## config.mk

```make
export PLATFORM = ihp-sg13g2
export DESIGN_NAME = fifo_stream_reader_flat
export DESIGN_NICKNAME = d
export VERILOG_FILES = /design/src/rtl/fifo_stream_reader_if.sv /design/src/rtl/fifo_stream_reader.sv /design/src/flat_wrapper.sv
export SDC_FILE = /design/constraint.sdc
export NUM_CORES = 1
export LEC_CHECK = 0
export BUFFER_PORTS_ARGS = -buffer_cell sg13g2_buf_2
export CELL_PAD_IN_SITES_DETAIL_PLACEMENT = 1
export CELL_PAD_IN_SITES_GLOBAL_PLACEMENT = 1
export CORE_ASPECT_RATIO = 0.8
export CORE_MARGIN = 25
export CORE_UTILIZATION = 45
export DETAILED_ROUTE_END_ITERATION = 8
export PLACE_DENSITY_LB_ADDON = 0.12
export SLEW_MARGIN = 20
export SYNTH_ARGS = -nofsm -noshare
export SYNTH_HDL_FRONTEND = slang
export SYNTH_SLANG_ARGS = --single-unit
```

## constraint.sdc

```tcl
create_clock -name clk -period 3.9 [get_ports clk]
set_clock_uncertainty 0.15 [all_clocks]
set_input_delay 0.39 -clock clk [delete_from_list [all_inputs] [get_ports clk]]
set_output_delay 0.39 -clock clk [all_outputs]
set_load 0.02 [all_outputs]
```

## src/rtl/fifo_stream_reader_if.sv

```systemverilog
// Downstream valid/ready word stream with a burst-end tag.
interface fifo_stream_reader_if #(
    parameter int DATA_W = 32
);
    logic              valid;
    logic              ready;
    logic [DATA_W-1:0] data;
    logic              last;

    modport master (output valid, output data, output last, input ready);
    modport slave  (input valid, input data, input last, output ready);
endinterface

```

## src/rtl/fifo_stream_reader.sv

```systemverilog
// Drains a registered-output FIFO into a valid/ready stream. A 2-entry
// holding buffer absorbs the FIFO's one-cycle read latency, so pops can be
// issued speculatively while the consumer keeps full throughput.
module fifo_stream_reader #(
    parameter int DATA_W    = 32,
    parameter int BURST_LEN = 16,
    parameter int CNT_W     = 16
) (
    input  logic                 clk,
    input  logic                 rst,
    input  logic                 enable,
    input  logic                 fifo_empty,
    output logic                 fifo_r_en,
    input  logic [DATA_W-1:0]    fifo_rdata,
    fifo_stream_reader_if.master out,
    output logic [CNT_W-1:0]     word_cnt,
    output logic [CNT_W-1:0]     burst_cnt
);
    localparam int              BW       = (BURST_LEN > 1) ? $clog2(BURST_LEN) : 1;
    localparam logic [BW-1:0]   BEAT_MAX = BW'(BURST_LEN - 1);

    logic [1:0]             count_q, count_d;
    logic                   pending_q, pending_d;
    logic [1:0][DATA_W-1:0] buf_q, buf_d;
    logic                   head_q, head_d;
    logic                   tail_q, tail_d;
    logic [BW-1:0]          beat_q, beat_d;
    logic [CNT_W-1:0]       word_cnt_q, word_cnt_d;
    logic [CNT_W-1:0]       burst_cnt_q, burst_cnt_d;

    logic                   pop;
    logic                   is_last;
    logic [2:0]             occ;

    assign word_cnt  = word_cnt_q;
    assign burst_cnt = burst_cnt_q;

    // Stream outputs and pop request. Buffer plus in-flight word may never
    // exceed two, counting the slot freed by a same-cycle pop.
    always_comb begin
        out.valid = (count_q != 2'd0);
        out.data  = out.valid ? buf_q[head_q] : '0;
        is_last   = (beat_q == BEAT_MAX);
        out.last  = out.valid & is_last;
        pop       = out.valid & out.ready;
        occ       = 3'(count_q) + 3'(pending_q);
        fifo_r_en = rst & enable & ~fifo_empty & (occ < (3'd2 + 3'(pop)));
    end

    // Next state: capture the word popped last cycle, retire the head on pop.
    always_comb begin
        count_d     = count_q + 2'(pending_q) - 2'(pop);
        pending_d   = fifo_r_en;
        buf_d       = buf_q;
        head_d      = head_q;
        tail_d      = tail_q;
        beat_d      = beat_q;
        word_cnt_d  = word_cnt_q;
        burst_cnt_d = burst_cnt_q;
        if (pending_q) begin
            buf_d[tail_q] = fifo_rdata;
            tail_d        = ~tail_q;
        end
        if (pop) begin
            head_d     = ~head_q;
            word_cnt_d = word_cnt_q + CNT_W'(1);
            beat_d     = is_last ? '0 : beat_q + BW'(1);
            if (is_last) begin
                burst_cnt_d = burst_cnt_q + CNT_W'(1);
            end
        end
    end

    // State registers; reset drops anything buffered or in flight.
    always_ff @(posedge clk) begin
        if (!rst) begin
            count_q     <= '0;
            pending_q   <= 1'b0;
            buf_q       <= '0;
            head_q      <= 1'b0;
            tail_q      <= 1'b0;
            beat_q      <= '0;
            word_cnt_q  <= '0;
            burst_cnt_q <= '0;
        end else begin
            count_q     <= count_d;
            pending_q   <= pending_d;
            buf_q       <= buf_d;
            head_q      <= head_d;
            tail_q      <= tail_d;
            beat_q      <= beat_d;
            word_cnt_q  <= word_cnt_d;
            burst_cnt_q <= burst_cnt_d;
        end
    end
endmodule

```

## src/flat_wrapper.sv

```systemverilog
// flat-port wrapper written by rule: the top's interface ports become plain ports
module fifo_stream_reader_flat 
#(
    parameter int DATA_W    = 32,
    parameter int BURST_LEN = 16,
    parameter int CNT_W     = 16
)
  (clk, rst, enable, fifo_empty, fifo_r_en, fifo_rdata, word_cnt, burst_cnt, out_valid, out_data, out_last, out_ready);
  fifo_stream_reader_if #(.DATA_W(DATA_W)) out_i ();
  input  logic clk;
  input  logic rst;
  input  logic enable;
  input  logic fifo_empty;
  output logic fifo_r_en;
  input  logic [DATA_W-1:0] fifo_rdata;
  output logic [CNT_W-1:0] word_cnt;
  output logic [CNT_W-1:0] burst_cnt;
  output wire logic [$bits(out_i.valid)-1:0] out_valid;
  output wire logic [$bits(out_i.data)-1:0] out_data;
  output wire logic [$bits(out_i.last)-1:0] out_last;
  input wire logic [$bits(out_i.ready)-1:0] out_ready;
  assign out_valid = out_i.valid;
  assign out_data = out_i.data;
  assign out_last = out_i.last;
  assign out_i.ready = out_ready;
  fifo_stream_reader #(.DATA_W(DATA_W), .BURST_LEN(BURST_LEN), .CNT_W(CNT_W)) u_core (.clk(clk), .rst(rst), .enable(enable), .fifo_empty(fifo_empty), .fifo_r_en(fifo_r_en), .fifo_rdata(fifo_rdata), .out(out_i), .word_cnt(word_cnt), .burst_cnt(burst_cnt));
endmodule
```

After elaboration in Yosys (flattened, before gate mapping)
Index checks and enable logic that the tools add are counted.
{"block": "word_totals", "reg_bits": 105, "wordCells": 39, "input_bits": 37, "out_inout_bits": 67}
{"block": "op_classes", "n_reduce_logical": 3, "bitwise_logic": 8, "n_eq_ne": 1, "addsub": 7, "mux": 7, "order_cmp": 4}
{"op": "two-way mux 32 bit", "count": 4}
{"op": "bitwise mux 64 bit", "count": 1}
{"op": "adder 16 x 1 -> 16 bit, second input constant", "count": 2}
{"op": "demux 32 bit (select 1 bit)", "count": 1}
{"op": "bitwise AND 1 bit", "count": 5}
{"op": "adder 4 x 1 -> 4 bit, second input constant", "count": 1}
{"op": "equality test 4 bit, second input constant", "count": 1}
{"op": "less-than comparator 1 x 2 -> 1 bit, second input constant", "count": 2}
{"op": "two-way mux 4 bit", "count": 1}
{"op": "adder 2 x 1 -> 3 bit", "count": 1}
{"op": "adder 2 x 1 -> 3 bit, first input constant", "count": 1}
{"op": "less-than comparator 3 bit", "count": 1}
{"op": "inverter 1 bit", "count": 3}
{"op": "adder 2 x 1 -> 2 bit", "count": 1}
{"op": "AND reduction 2 bit", "count": 1}
{"op": "nonzero test 2 bit", "count": 1}
{"op": "subtractor 2 x 1 -> 2 bit", "count": 1}
{"op": "greater-or-equal comparator 1 bit, second input constant", "count": 1}
{"op": "logical AND 1 bit", "count": 1}

Logic depth before layout (Yosys ltp)
Gate-level depths: netlist of run 1.
{"block": "logic_depth", "ltp_word": 5, "mapped_depth": 7, "mapped_depth_nobuf": 5}

Worst setup path after synthesis of run 1
Ideal clock, no wire load.
{"block": "synth_timing", "path_type": "input-to-output", "start": "input port rst", "end": "output port fifo_r_en", "arrival_time_ns": 0.952, "n_path_buf": 2, "setup_slack_ns": 2.408, "path_stages": 4, "cell_sequence": "buf_2 buf_1 nand2_1 nor3_1"}
{"block": "synth_via", "elab_chain_cells": 3}
{"element": "start: declaration", "line": "flat_wrapper.sv:11", "source": "input logic rst;"}
{"element": "bitwise AND 1 bit (3 in series)", "line": "fifo_stream_reader.sv:47", "source": "fifo_r_en = rst & enable & ~fifo_empty & (occ < (3'd2 + 3'(pop)));"}
{"element": "end: declaration", "line": "flat_wrapper.sv:14", "source": "output logic fifo_r_en;"}
No other way between the ends.

Worst setup path in the final report of run 1
{"block": "layout_timing", "start": "register u_core.head_q", "end": "output port out_data[5]"}
{"block": "layout_via", "elab_chain_cells": 3}
{"element": "start: declaration", "line": "fifo_stream_reader.sv:25", "source": "logic head_q, head_d;"}
{"element": "start signal: assignment", "line": "fifo_stream_reader.sv:80", "source": "head_q <= 1'b0;"}
{"element": "start signal: assignment", "line": "fifo_stream_reader.sv:89", "source": "head_q <= head_d;"}
{"element": "two-way mux 32 bit (implied by the code) (2 in series)", "line": "fifo_stream_reader.sv:42", "source": "out.data = out.valid ? buf_q[head_q] : '0;"}
{"element": "two-way mux 32 bit", "line": "fifo_stream_reader.sv:42"}
{"element": "end: declaration", "line": "flat_wrapper.sv:19", "source": "output wire logic [$bits(out_i.data)-1:0] out_data;"}
No other way between the ends. The select of a mux whose other input is x is not followed.

==> results of run 1 <==
worst max path at each step:
stage | startpoint | end | depth (start not counted)
6_report | u_core.head_q | out_data[5] | 7
5_1_grt | u_core.head_q | out_data[6] | 7
4_1_cts | u_core.count_q[1] | out_data[0] | 5
3_5_place_dp | u_core.count_q[1] | out_data[0] | 5
3_3_place_gp | u_core.count_q[1] | out_data[0] | 5
2_1_floorplan | rst | fifo_r_en | 4
registers in the layout, indices dropped and copies added, names as in the netlist:
register,flops
u_core.beat_q,4
u_core.buf_q,64
u_core.burst_cnt,16
u_core.count_q,2
u_core.head_q,1
u_core.pending_q,1
u_core.tail_q,1
u_core.word_cnt,16
power groups by stage:
stage,registers (mW),logic (mW),clock network [mW]
2_1_floorplan,1.49,0.0656,0
3_3_place_gp,1.50,0.0977,0
3_5_place_dp,1.50,0.101,0
4_1_cts,1.48,0.102,0.957
5_1_grt,1.48,0.116,0.999
6_report,1.48,0.103,0.939
worst reg2reg max path: cells and delay by family (launching register included):
| family | cells | stage delay (ps) |
|---|---|---|
| AND/OR/NAND/NOR | 3 | 790 |
| multiplexers | 1 | 200 |
| buffers and inverters | 1 | 170 |
| flip-flops | 1 | 250 |
cell usage in the layout (no fill, tap or decap):
cell      netlist  routed
a21oi_1        75      75
and2_1         47      47
and3_1          1       1
buf_1          36      53
buf_16          0      16
buf_2           6     103
buf_8           1       1
dfrbpq_1      105     105
inv_1          13      20
mux2_1         45      45
nand2_1        76      76
nand2b_1       35      35
nand3_1        41      41
nand3b_1        4       4
nand4_1         9       9
nor2_1         38      38
nor2b_1         2       2
nor3_1         12      12
nor3_2          1       1
nor4_1          1       1
nor4_2          4       4
o21ai_1         9       9
or2_1           1       1
or3_1           2       2
or3_2           2       2
or4_1           1       1
tiehi           1     105
xnor2_1         9       9
xor2_1          8       8
per-stage QoR:
step / utilization [%] / hold slack, ps / std cells
finish: 58.3 / 94.0 / 826
global route: 58.3 / 69.0 / 826
CTS: 58.3 / 68.0 / 826
detailed placement: 54.6 / 144 / 802
global placement: 54.6 / 139 / 802
floorplan: - / 128 / 692
layout make-up:
class | count | area [um2]
fill | 1440 | 8830
clock buffer | 17 | 749
clock inverter | 7 | 38.1
multi-input combinational | 423 | 4250
tie | 105 | 762
inverter | 13 | 70.8
timing repair buffer | 156 | 1320
sequential | 105 | 5140
per-layer routing:
metal	share of wire [%]	up-vias
Metal1	-	2416
Metal2	57	2075
Metal3	43	32
Metal4	0.46	0
Metal5	0	-
cells by family (layout without fill, tap and decap cells):
| family | Yosys count | count (layout) | synth area share, % |
|---|---|---|---|
| other | 1 | 105 | 0.0737 |
| DFF | 105 | 105 | 52.2 |
| AOI/OAI and AO/OA | 84 | 84 | 7.73 |
| buffers and inverters | 59 | 193 | 4.60 |
| and+or+nand+nor | 277 | 277 | 24.6 |
| xor gates and xnor gates | 17 | 17 | 2.50 |
| muxes | 45 | 45 | 8.29 |
==> results by group, run 1 <==
Power
  – Switching power share of the total: 15.4%
  – Power density cells: 205 nW/um2
  – NetSw: 0.388 mW
  – Total power: 2.53 mW
  – Comb pwr share: 4.1%
  – Int Pwr: ~2.1 mW
  – Max IR drop VDD: 5.17 mV
  – Sequential share of power: between 50% and 60%
  – Lkg Pwr: 528 nW
  – Clock power frac: a little under two fifths

Global routing
  – GR Util Metal3: 12.3%
  – Grt Metal4 use: 0%
  – Initial antenna violation count: 0
  – Global-route wire length before repair: around 35000 um
  – Overflow after GRT: 0
  – Metal2 Usage GRT: a little under 20%
  – Most Used Layer, Global Route: Metal2
  – Largest net degree at the start of global routing: 17
  – Total GRT Usage: approximately 7.8%
  – Vias in the first global route: 5106

Setup path
  – CP max stage delay: 210 ps
  – R2R Setup Slk: 2220 ps
  – Delay-heaviest family, CP: buffers and inverters
  – Worst path required time: 3360 ps
  – Crit path buffers/inverters: 5
  – Critical R2R Launch: u_core.beat_q[0]
  – WP data arrival: 1530 ps
  – Critical path type: flop to output pin
  – Crit path launch type: flop
  – CP Cell Sequence: buf_1 -> buf_1 -> buf_1 -> buf_1 -> nand2b_1 -> a21oi_1 -> buf_2
  – Worst reg-to-reg path cell count: 5
  – Top cell by count, worst path: buf_1
  – CP Capture Type: output pin
  – Slowest-stage cell, CP: dfrbpq_1
  – Worst-path fanout max: 8
  – Reg2reg end: u_core.burst_cnt[12]

Synthesis
  – Ys flop type: dfrbpq_1
  – Register area share after synthesis: 52.2%
  – Yosys warnings: 1
  – Syn Inst Count: about 600
  – Synthesized flop and latch total: about 110
  – Most common cell in the netlist: dfrbpq_1
  – Synth top cells by count: 105 x dfrbpq_1, 76 x nand2_1, 75 x a21oi_1, 47 x and2_1, 45 x mux2_1
  – Main area contributors after synthesis: dfrbpq_1 52%, mux2_1 8.3%, a21oi_1 6.9%
  – Synth area leader: dfrbpq_1
  – Mean post-synth cell area: ~17 um2
  – Top cell type's share of synthesized area: 52.2%
  – Synth unique cells: 29
  – Mapped cell area: 9850 um2

Clock network
  – CTS H-Tree Depth: 4
  – Clk sinks: 105
  – Max Root-Sink Buffers: 2
  – Setup Buffers After CTS: 0
  – TritonCTS clock tree: built
  – Hold-fix buffers at CTS: 0
  – Number of CTS-inserted buffers: 17
  – Root Buffer: buf_8
  – Post_cts resized: 0
  – Worst-path clk slew: 30 ps
  – Worst-Skew Late Latency: 300 ps

Route
  – First DRT Iteration DRCs: 222
  – Detailed Route WL: 22300 um
  – Post-route ant nets: 0
  – Vias per Instance: 5.48
  – DRC: 0
  – Metal2 wire length: 12700 um
  – Metal4 wire length: 102 um
  – Drt wl/cell: 27.1 um
  – Wire length on Metal3: 9550 um
  – Vias: 4523
  – DR pass1 iterations: 6

Timing
  – Max-fanout violation count: 1
  – Final hold violation count: 0
  – Pins Over Slew Limit: 0
  – RSZ-0062 raised after global routing: no
  – Worst Max-Slew Pin Slew: 441 ps
  – Setup ws final: 1830 ps
  – Final worst-path cycle share: between 50% and 60%
  – Achievable Freq: 483 MHz
  – Min Tclk post-route: 2070 ps
  – Relative slew margins: 82.4%
  – Setup violations, final: 0
  – TNS Setup: 0 ps

Layout
  – Layout area overhead: 25.2%
  – Total Nets Final: 858
  – Share of layout cells above drive strength 1: 15.4%
  – Post-Layout Inst Area: 12300 um2
  – Diode count: 0

Floorplan
  – Die width: 215 um
  – Starting density of the core: 46.6%
  – Die footprint: just under 40000 um2
  – Row count: 34
  – I/O pins: 104
  – TAP cells: 0
  – Core area: 21200 um2
  – Die Y: 182 um

Hold path
  – Hold_sp: fifo_empty
  – Min-delay worst type: input pin to flop
  – WHS Path Cells: 2
  – WHS Endpoint: u_core.pending_q

Placement
  – Routability cong.: around 0.51
  – Dpl hpwl: 17700 um
  – PortBufs: roughly 100
  – Dpl ws: 2120 ps
  – Placed cell areas: 11500 um2

Job
  – Max-cap viol count: 0

Outcome
  – Failing checks: max-fanout violations
  – Status: finished, violations left
No activity file was read; power rests on OpenSTA's default activity.
==> inputs of run 2 (changes only) <==
==> constraint.sdc (replaced) <==
create_clock -name clk -period 2.1 [get_ports clk]
set_clock_uncertainty 0.15 [all_clocks]
set_input_delay 0.21 -clock clk [delete_from_list [all_inputs] [get_ports clk]]
set_output_delay 0.21 -clock clk [all_outputs]
set_load 0.02 [all_outputs]
==> run 2 against run 1 <==
The run still ends with max-fanout violations unresolved. Non-clock buffer count increased by 35. Critical endpoint is now out_data[25]. First-iteration DRC count increased by 5.9%. Clock power increased by 85%. Power increased by 87%. Highest routed layer unchanged. Largest cell class unchanged.
==> results by group, run 2 (synthesized netlist as in run 1, its figures left out) <==
Setup path
  – Reg2reg end: u_core.word_cnt[14]
  – Critical R2R Launch: u_core.count_q[1]
  – R2R Setup Slk: 520 ps (-1700 ps)
  – Worst path required time: 1740 ps (-1620 ps)
  – Slowest-stage cell, CP: nor2_1
  – CP max stage delay: 300 ps (+90 ps)
  – Top cell by count, worst path: buf_2
  – Worst path depth: 5 (-2)
  – Crit path buffers/inverters: 3 (-2)
  – WP data arrival: 1390 ps (-140 ps)
  – CP Cell Sequence: nor2_1 -> buf_2 -> buf_1 -> a21oi_1 -> buf_2
  – Worst reg-to-reg path cell count: 5 (unchanged)
  – Delay-heaviest family, CP: buffers and inverters
  – Critical path type: flop to output pin
  – Worst-path fanout max: 8 (unchanged)
  – CP startpoint: u_core.count_q[1]
  – CP Capture Type: output pin
  – Crit path launch type: flop

Layout
  – Leading cell types in the layout, fill and taps excluded: 109 x buf_2, 105 x dfrbpq_1, 105 x tiehi
  – Total Nets Final: 893 (+4.1%)
  – Max reg flops: 64 (unchanged)
  – Biggest register: u_core.buf_q
  – Layout area overhead: 31.0%
  – Diode count: 0 (unchanged)
  – Fin cells: 861 (+4.2%)
  – Share of layout cells above drive strength 1: 15.6% (+0.19 points)
  – Most common cell after layout, fill and taps aside: buf_2

Placement
  – Dpl hpwl: 17200 um (-2.9%)
  – PortBufs: 103 (unchanged)
  – Routability cong.: 0.511 (+0.37%)
  – Dpl ws: 459 ps (-1660 ps)
  – Placed cell count: 803 (+0.12%)

Route
  – DRC: 0 (unchanged)
  – Drt wl/cell: 25.9 um (-4.3%)
  – Post-route ant nets: 0 (unchanged)
  – Metal4 wire length: 159 um (+56%)
  – Metal2 wire length: 12800 um (+0.61%)
  – Wire length on Metal3: 9370 um (-2.0%)
  – Detailed Route WL: 22300 um (-0.23%)
  – Vias: 4623 (+2.2%)
  – First DRT Iteration DRCs: 235 (+5.9%)
  – DR pass1 iterations: 4 (-2)
  – Vias per Instance: 5.37 (-1.9%)

Timing
  – TNS Setup: 0 ps (unchanged)
  – Worst Max-Slew Pin Slew: 448 ps (+6.78 ps)
  – RSZ-0062 raised after global routing: no
  – Pins Over Slew Limit: 0 (unchanged)
  – Relative slew margins: 82.1% (-0.27 points)
  – Hold slack: 78.6 ps (-15.5 ps)
  – Achievable Freq: 572 MHz
  – Setup ws final: 350 ps (-1480 ps)
  – Setup violations, final: 0 (unchanged)
  – Max-fanout violation count: 1 (unchanged)
  – Final worst-path cycle share: 83.3%
  – Final hold violation count: 0 (unchanged)
  – Min Tclk post-route: between 1500 and 2000 ps

Power
  – Sequential share of power: 58.3% (-0.4 points)
  – Lkg Pwr: 503 nW (-4.8%)
  – Power density cells: 366 nW/um2 (+79%)
  – Comb pwr share: 4.9% (+0.8 points)
  – Switching power share of the total: 15.3% (-0.020 points)
  – Clock power frac: 36.8% (-0.4 points)
  – Max IR drop VDD: 5.74 mV (+11%)
  – Total power: 4.73 mW (+87%)
  – NetSw: 0.725 mW (+87%)
  – Int Pwr: 4.00 mW (+87%)

Clock network
  – CTS H-Tree Depth: 4 (unchanged)
  – TritonCTS clock tree: built
  – Max Root-Sink Buffers: 2 (unchanged)
  – Clk sinks: 105 (unchanged)
  – Hold-fix buffers at CTS: 34 (+34)
  – Number of CTS-inserted buffers: 17 (unchanged)
  – Setup Buffers After CTS: 0 (unchanged)
  – Post_cts resized: 0 (unchanged)
  – Worst-path clk slew: 30 ps (about the same)
  – Worst-Skew Late Latency: 290 ps (about the same)
  – Root Buffer: buf_8

Hold path
  – WHS Endpoint: u_core.word_cnt[1]
  – WHS Path Cells: 4 (+2)
  – Hold_sp: out_ready
  – Min-delay worst type: input pin to flop

Floorplan
  – TAP cells: 0 (unchanged)
  – I/O pins: 104 (unchanged)
  – Die footprint: 39300 um2 (unchanged)
  – Starting density of the core: 46.6% (unchanged)
  – Row count: 34 (unchanged)
  – Core area: 21200 um2 (unchanged)
  – Die Y: 182 um (unchanged)
  – Die width: 215 um (unchanged)

Global routing
  – Largest net degree at the start of global routing: 17 (unchanged)
  – Vias in the first global route: 5124 (+0.35%)
  – Initial antenna violation count: 0 (unchanged)
  – Global-route wire length before repair: 35200 um (-0.18%)
  – Overflow after GRT: 0 (unchanged)
  – Total GRT Usage: 7.75% (about the same)

Outcome
  – Status: finished, violations left
  – Failing checks: max-fanout violations

Job
  – Max-cap viol count: 0 (unchanged)
[run 2: cell types whose count changed in the layout (fill, tap and decap cells not counted), sizes merged]
| cell | change |
|---|---|
| buf | +1 |
| dlygate4sd3 | +34 |
[run 2: through the flow]
stage / instance area, um2 / util [%]
2_1_floorplan: 10600 / -
3_3_place_gp: 11600 / 54.7
3_5_place_dp: 11600 / 54.7
4_1_cts: 12900 / 61.0
5_1_grt: 12900 / 61.0
6_report: 12900 / 61.0
[run 2: power groups by stage]
stage	clock [mW]	combinational (mW)	sequential, mW
after global routing	1.85	0.256	2.76
after CTS	1.77	0.226	2.76
after floorplan	0	0.122	2.78
final	1.74	0.230	2.76
after global placement	0	0.182	2.78
after detailed placement	0	0.185	2.78
[run 2: metal layers]
layer,track usage (%),part of all wire (%)
Metal2,19.8,57
Metal3,12.0,42
Metal4,0,0.71
Metal5,0,0
[run 2: cell type report]
class	count	area, um2
clock buffer	17	749
timing repair buffer	191	1900
fill	1408	8250
clock inverter	7	38.1
multi-input combinational	423	4250
sequential	105	5140
tie	105	762
inverter	13	70.8
[run 2: how the worst max path moves through the flow]
stage and to:
2_1_floorplan u_core.burst_cnt[12], 3_3_place_gp u_core.word_cnt[14], 3_5_place_dp u_core.word_cnt[14], 4_1_cts out_data[29]
5_1_grt out_data[5], 6_report out_data[25]
[run 2: worst register-to-register path: cells and delay by family, from the launching register on]
kind / cells / stage delay (ps)
multiplexers: 1 / 190
AO/OA/AOI/OAI: 1 / 260
AND/OR/NAND/NOR: 2 / 470
flip-flops: 1 / 230
buffers and inverters: 1 / 170
==> inputs of run 3 (changes only) <==
==> constraint.sdc (replaced) <==
create_clock -name clk -period 1.8 [get_ports clk]
set_clock_uncertainty 0.15 [all_clocks]
set_input_delay 0.18 -clock clk [delete_from_list [all_inputs] [get_ports clk]]
set_output_delay 0.18 -clock clk [all_outputs]
set_load 0.02 [all_outputs]
==> run 3 against run 2 <==
The flow still finishes with violations (max-fanout violations). Sequential cell count stayed put. Largest cell class unchanged. Non-clock buffer count rose by 7. First-iteration DRC count is 31% lower. Power up 17%. Final cell count is 0.81% higher. Via count up 1.0%. Clock power grew 17%. Setup slack got worse by 120 ps. Core utilization grew 0.23 points. Global-route usage is 0.10 points higher. Design area grew 0.38%. Routed wire length rose by 1.5%.
==> results by group, run 3 (synthesized netlist as in run 1, its figures left out) <==
Setup path
  – CP Capture Type: output pin
  – WP data arrival: 1240 ps (-150 ps)
  – Worst-path fanout max: 7 (-1)
  – Critical path type: flop to output pin
  – Worst path required time: 1470 ps (-270 ps)
  – Crit path launch type: flop

Floorplan
  – TAP cells: 0 (unchanged)
  – Starting density of the core: 46.6% (unchanged)
  – Die width: 215 um (unchanged)
  – Die footprint: 39300 um2 (unchanged)
  – Row count: 34 (unchanged)
  – Core area: 21200 um2 (unchanged)
  – Die Y: 182 um (unchanged)
  – I/O pins: 104 (unchanged)

Layout
  – Total Nets Final: 900 (+0.78%)
  – Leading cell types in the layout, fill and taps excluded: 105 x buf_2, 105 x dfrbpq_1, 105 x tiehi
  – Diode count: 0 (unchanged)
  – Fin cells: 868 (+0.81%)
  – Max reg flops: 64 (unchanged)
  – Layout area overhead: 31.5%
  – Share of layout cells above drive strength 1: 15.0% (-0.59 points)
  – Biggest register: u_core.buf_q
  – Fillers: 1407 (-0.071%)

Outcome
  – Status: finished, violations left
  – Failing checks: max-fanout violations

Route
  – Top Layer Used: Metal4
  – Metal2 wire length: 13200 um (+3.0%)
  – DRC: 0 (unchanged)
  – DR pass1 iterations: 4 (unchanged)
  – Post-route ant nets: 0 (unchanged)
  – Wire length on Metal3: 9330 um (-0.35%)
  – First DRT Iteration DRCs: 163 (-31%)
  – Drt wl/cell: 26.1 um (+0.70%)
  – Metal4 wire length: 147 um (-7.5%)
  – Vias: 4671 (+1.0%)
  – Vias per Instance: 5.38 (+0.22%)
  – Detailed Route WL: 22600 um (+1.5%)

Timing
  – Min Tclk post-route: 1570 ps
  – Final worst-path cycle share: 87.0%
  – Final hold violation count: 0 (unchanged)
  – Setup violations, final: 0 (unchanged)
  – RSZ-0062 raised after global routing: no
  – Worst Max-Slew Pin Slew: 494 ps (+46.0 ps)
  – Pins Over Slew Limit: 0 (unchanged)
  – TNS Setup: 0 ps (unchanged)
  – Relative slew margins: 80.3% (-1.8 points)
  – Achievable Freq: between 600 and 700 MHz
  – Max-fanout violation count: 1 (unchanged)
  – Setup ws final: 234 ps (-116 ps)

Global routing
  – Largest net degree at the start of global routing: 17 (unchanged)
  – Global-route wire length before repair: 35800 um (+1.7%)
  – Total GRT Usage: 7.86% (+0.10 points)
  – Vias in the first global route: 5096 (-0.55%)
  – Initial antenna violation count: 0 (unchanged)
  – Overflow after GRT: 0 (unchanged)

Clock network
  – Clk sinks: 105 (unchanged)
  – Worst-path clk slew: 30 ps (about the same)
  – TritonCTS clock tree: built
  – CTS H-Tree Depth: 4 (unchanged)
  – Worst-Skew Late Latency: 300 ps (about the same)
  – Number of CTS-inserted buffers: 17 (unchanged)
  – Max Root-Sink Buffers: 2 (unchanged)
  – Root Buffer: buf_8
  – Setup Buffers After CTS: 0 (unchanged)

Power
  – Lkg Pwr: 497 nW (-1.1%)
  – Power density cells: 427 nW/um2 (+17%)
  – Max IR drop VDD: 9.84 mV (+71%)

Placement
  – Dpl ws: 268 ps (-191 ps)
  – Placed cell count: 809 (+0.75%)
  – Routability cong.: 0.509 (-0.49%)
  – PortBufs: 103 (unchanged)
  – Dpl hpwl: 17400 um (+1.6%)

Hold path
  – Min-delay worst type: input pin to flop

Job
  – Max-cap viol count: 0 (unchanged)
-- run 3: cell types whose count changed in the layout (fill, tap and decap cells not counted), sizes merged --
cell         change
buf              +6
dlygate4sd3      +1
-- run 3: through the flow --
stage | power (mW) | instance area [um2] | hold WS, ps | utilization, %
floorplan | 3.38 | 10600 | 88.7 | -
global placement | 3.46 | 11600 | 134 | 54.8
detailed placement | 3.46 | 11600 | 140 | 54.8
CTS | 5.55 | 13000 | 12.5 | 61.2
global route | 5.67 | 13000 | 30.8 | 61.3
finish | 5.53 | 13000 | 33.7 | 61.3
-- run 3: final cells by class --
type / count / area (um2) / area share, %
flip-flops and latches: 105 / 5140 / 39.7
multi-input cells: 423 / 4250 / 32.8
repair buffers: 198 / 1950 / 15.0
tie cells: 105 / 762 / 5.88
clock buffers: 17 / 749 / 5.78
inverters: 13 / 70.8 / 0.546
clock inverters: 7 / 38.1 / 0.294
-- run 3: report_power, final --
group	switching, mW	internal (mW)
Sequential	0.0125	3.20
Combinational	0.145	0.130
Clock	0.701	1.34
Total	0.859	4.67
-- run 3: path summary, 6_finish.rpt --
path	from	to	slack [ps]	cells past startpoint
max	u_core.head_q	out_data[10]	230	6
min	out_ready	u_core.word_cnt[1]	30	4
max reg2reg	u_core.count_q[1]	u_core.burst_cnt[12]	240	5
min reg2reg	u_core.buf_q[50]	u_core.buf_q[50]	150	2
-- run 3: critical path: stages, from the launching register on --
cell,delay (ps)
dfrbpq_1,200
buf_1,150
buf_1,160
buf_1,150
nand2_1,70
a21oi_1,80
buf_2,120
-- run 3: repair_timing --
action | CTS | global route
hold buffers | 35 | 0
endpoints found under the hold margin | 47 | 0
endpoints found under the setup margin | 0 | 29
gates resized for setup | 0 | 1
-- run 3: routing by layer --
layer | track usage (%) | up-vias
Metal3 | 11.8 | 27
Metal4 | 0 | 0
Metal5 | 0 | -
Metal1 | - | 2492
Metal2 | 20.5 | 2152
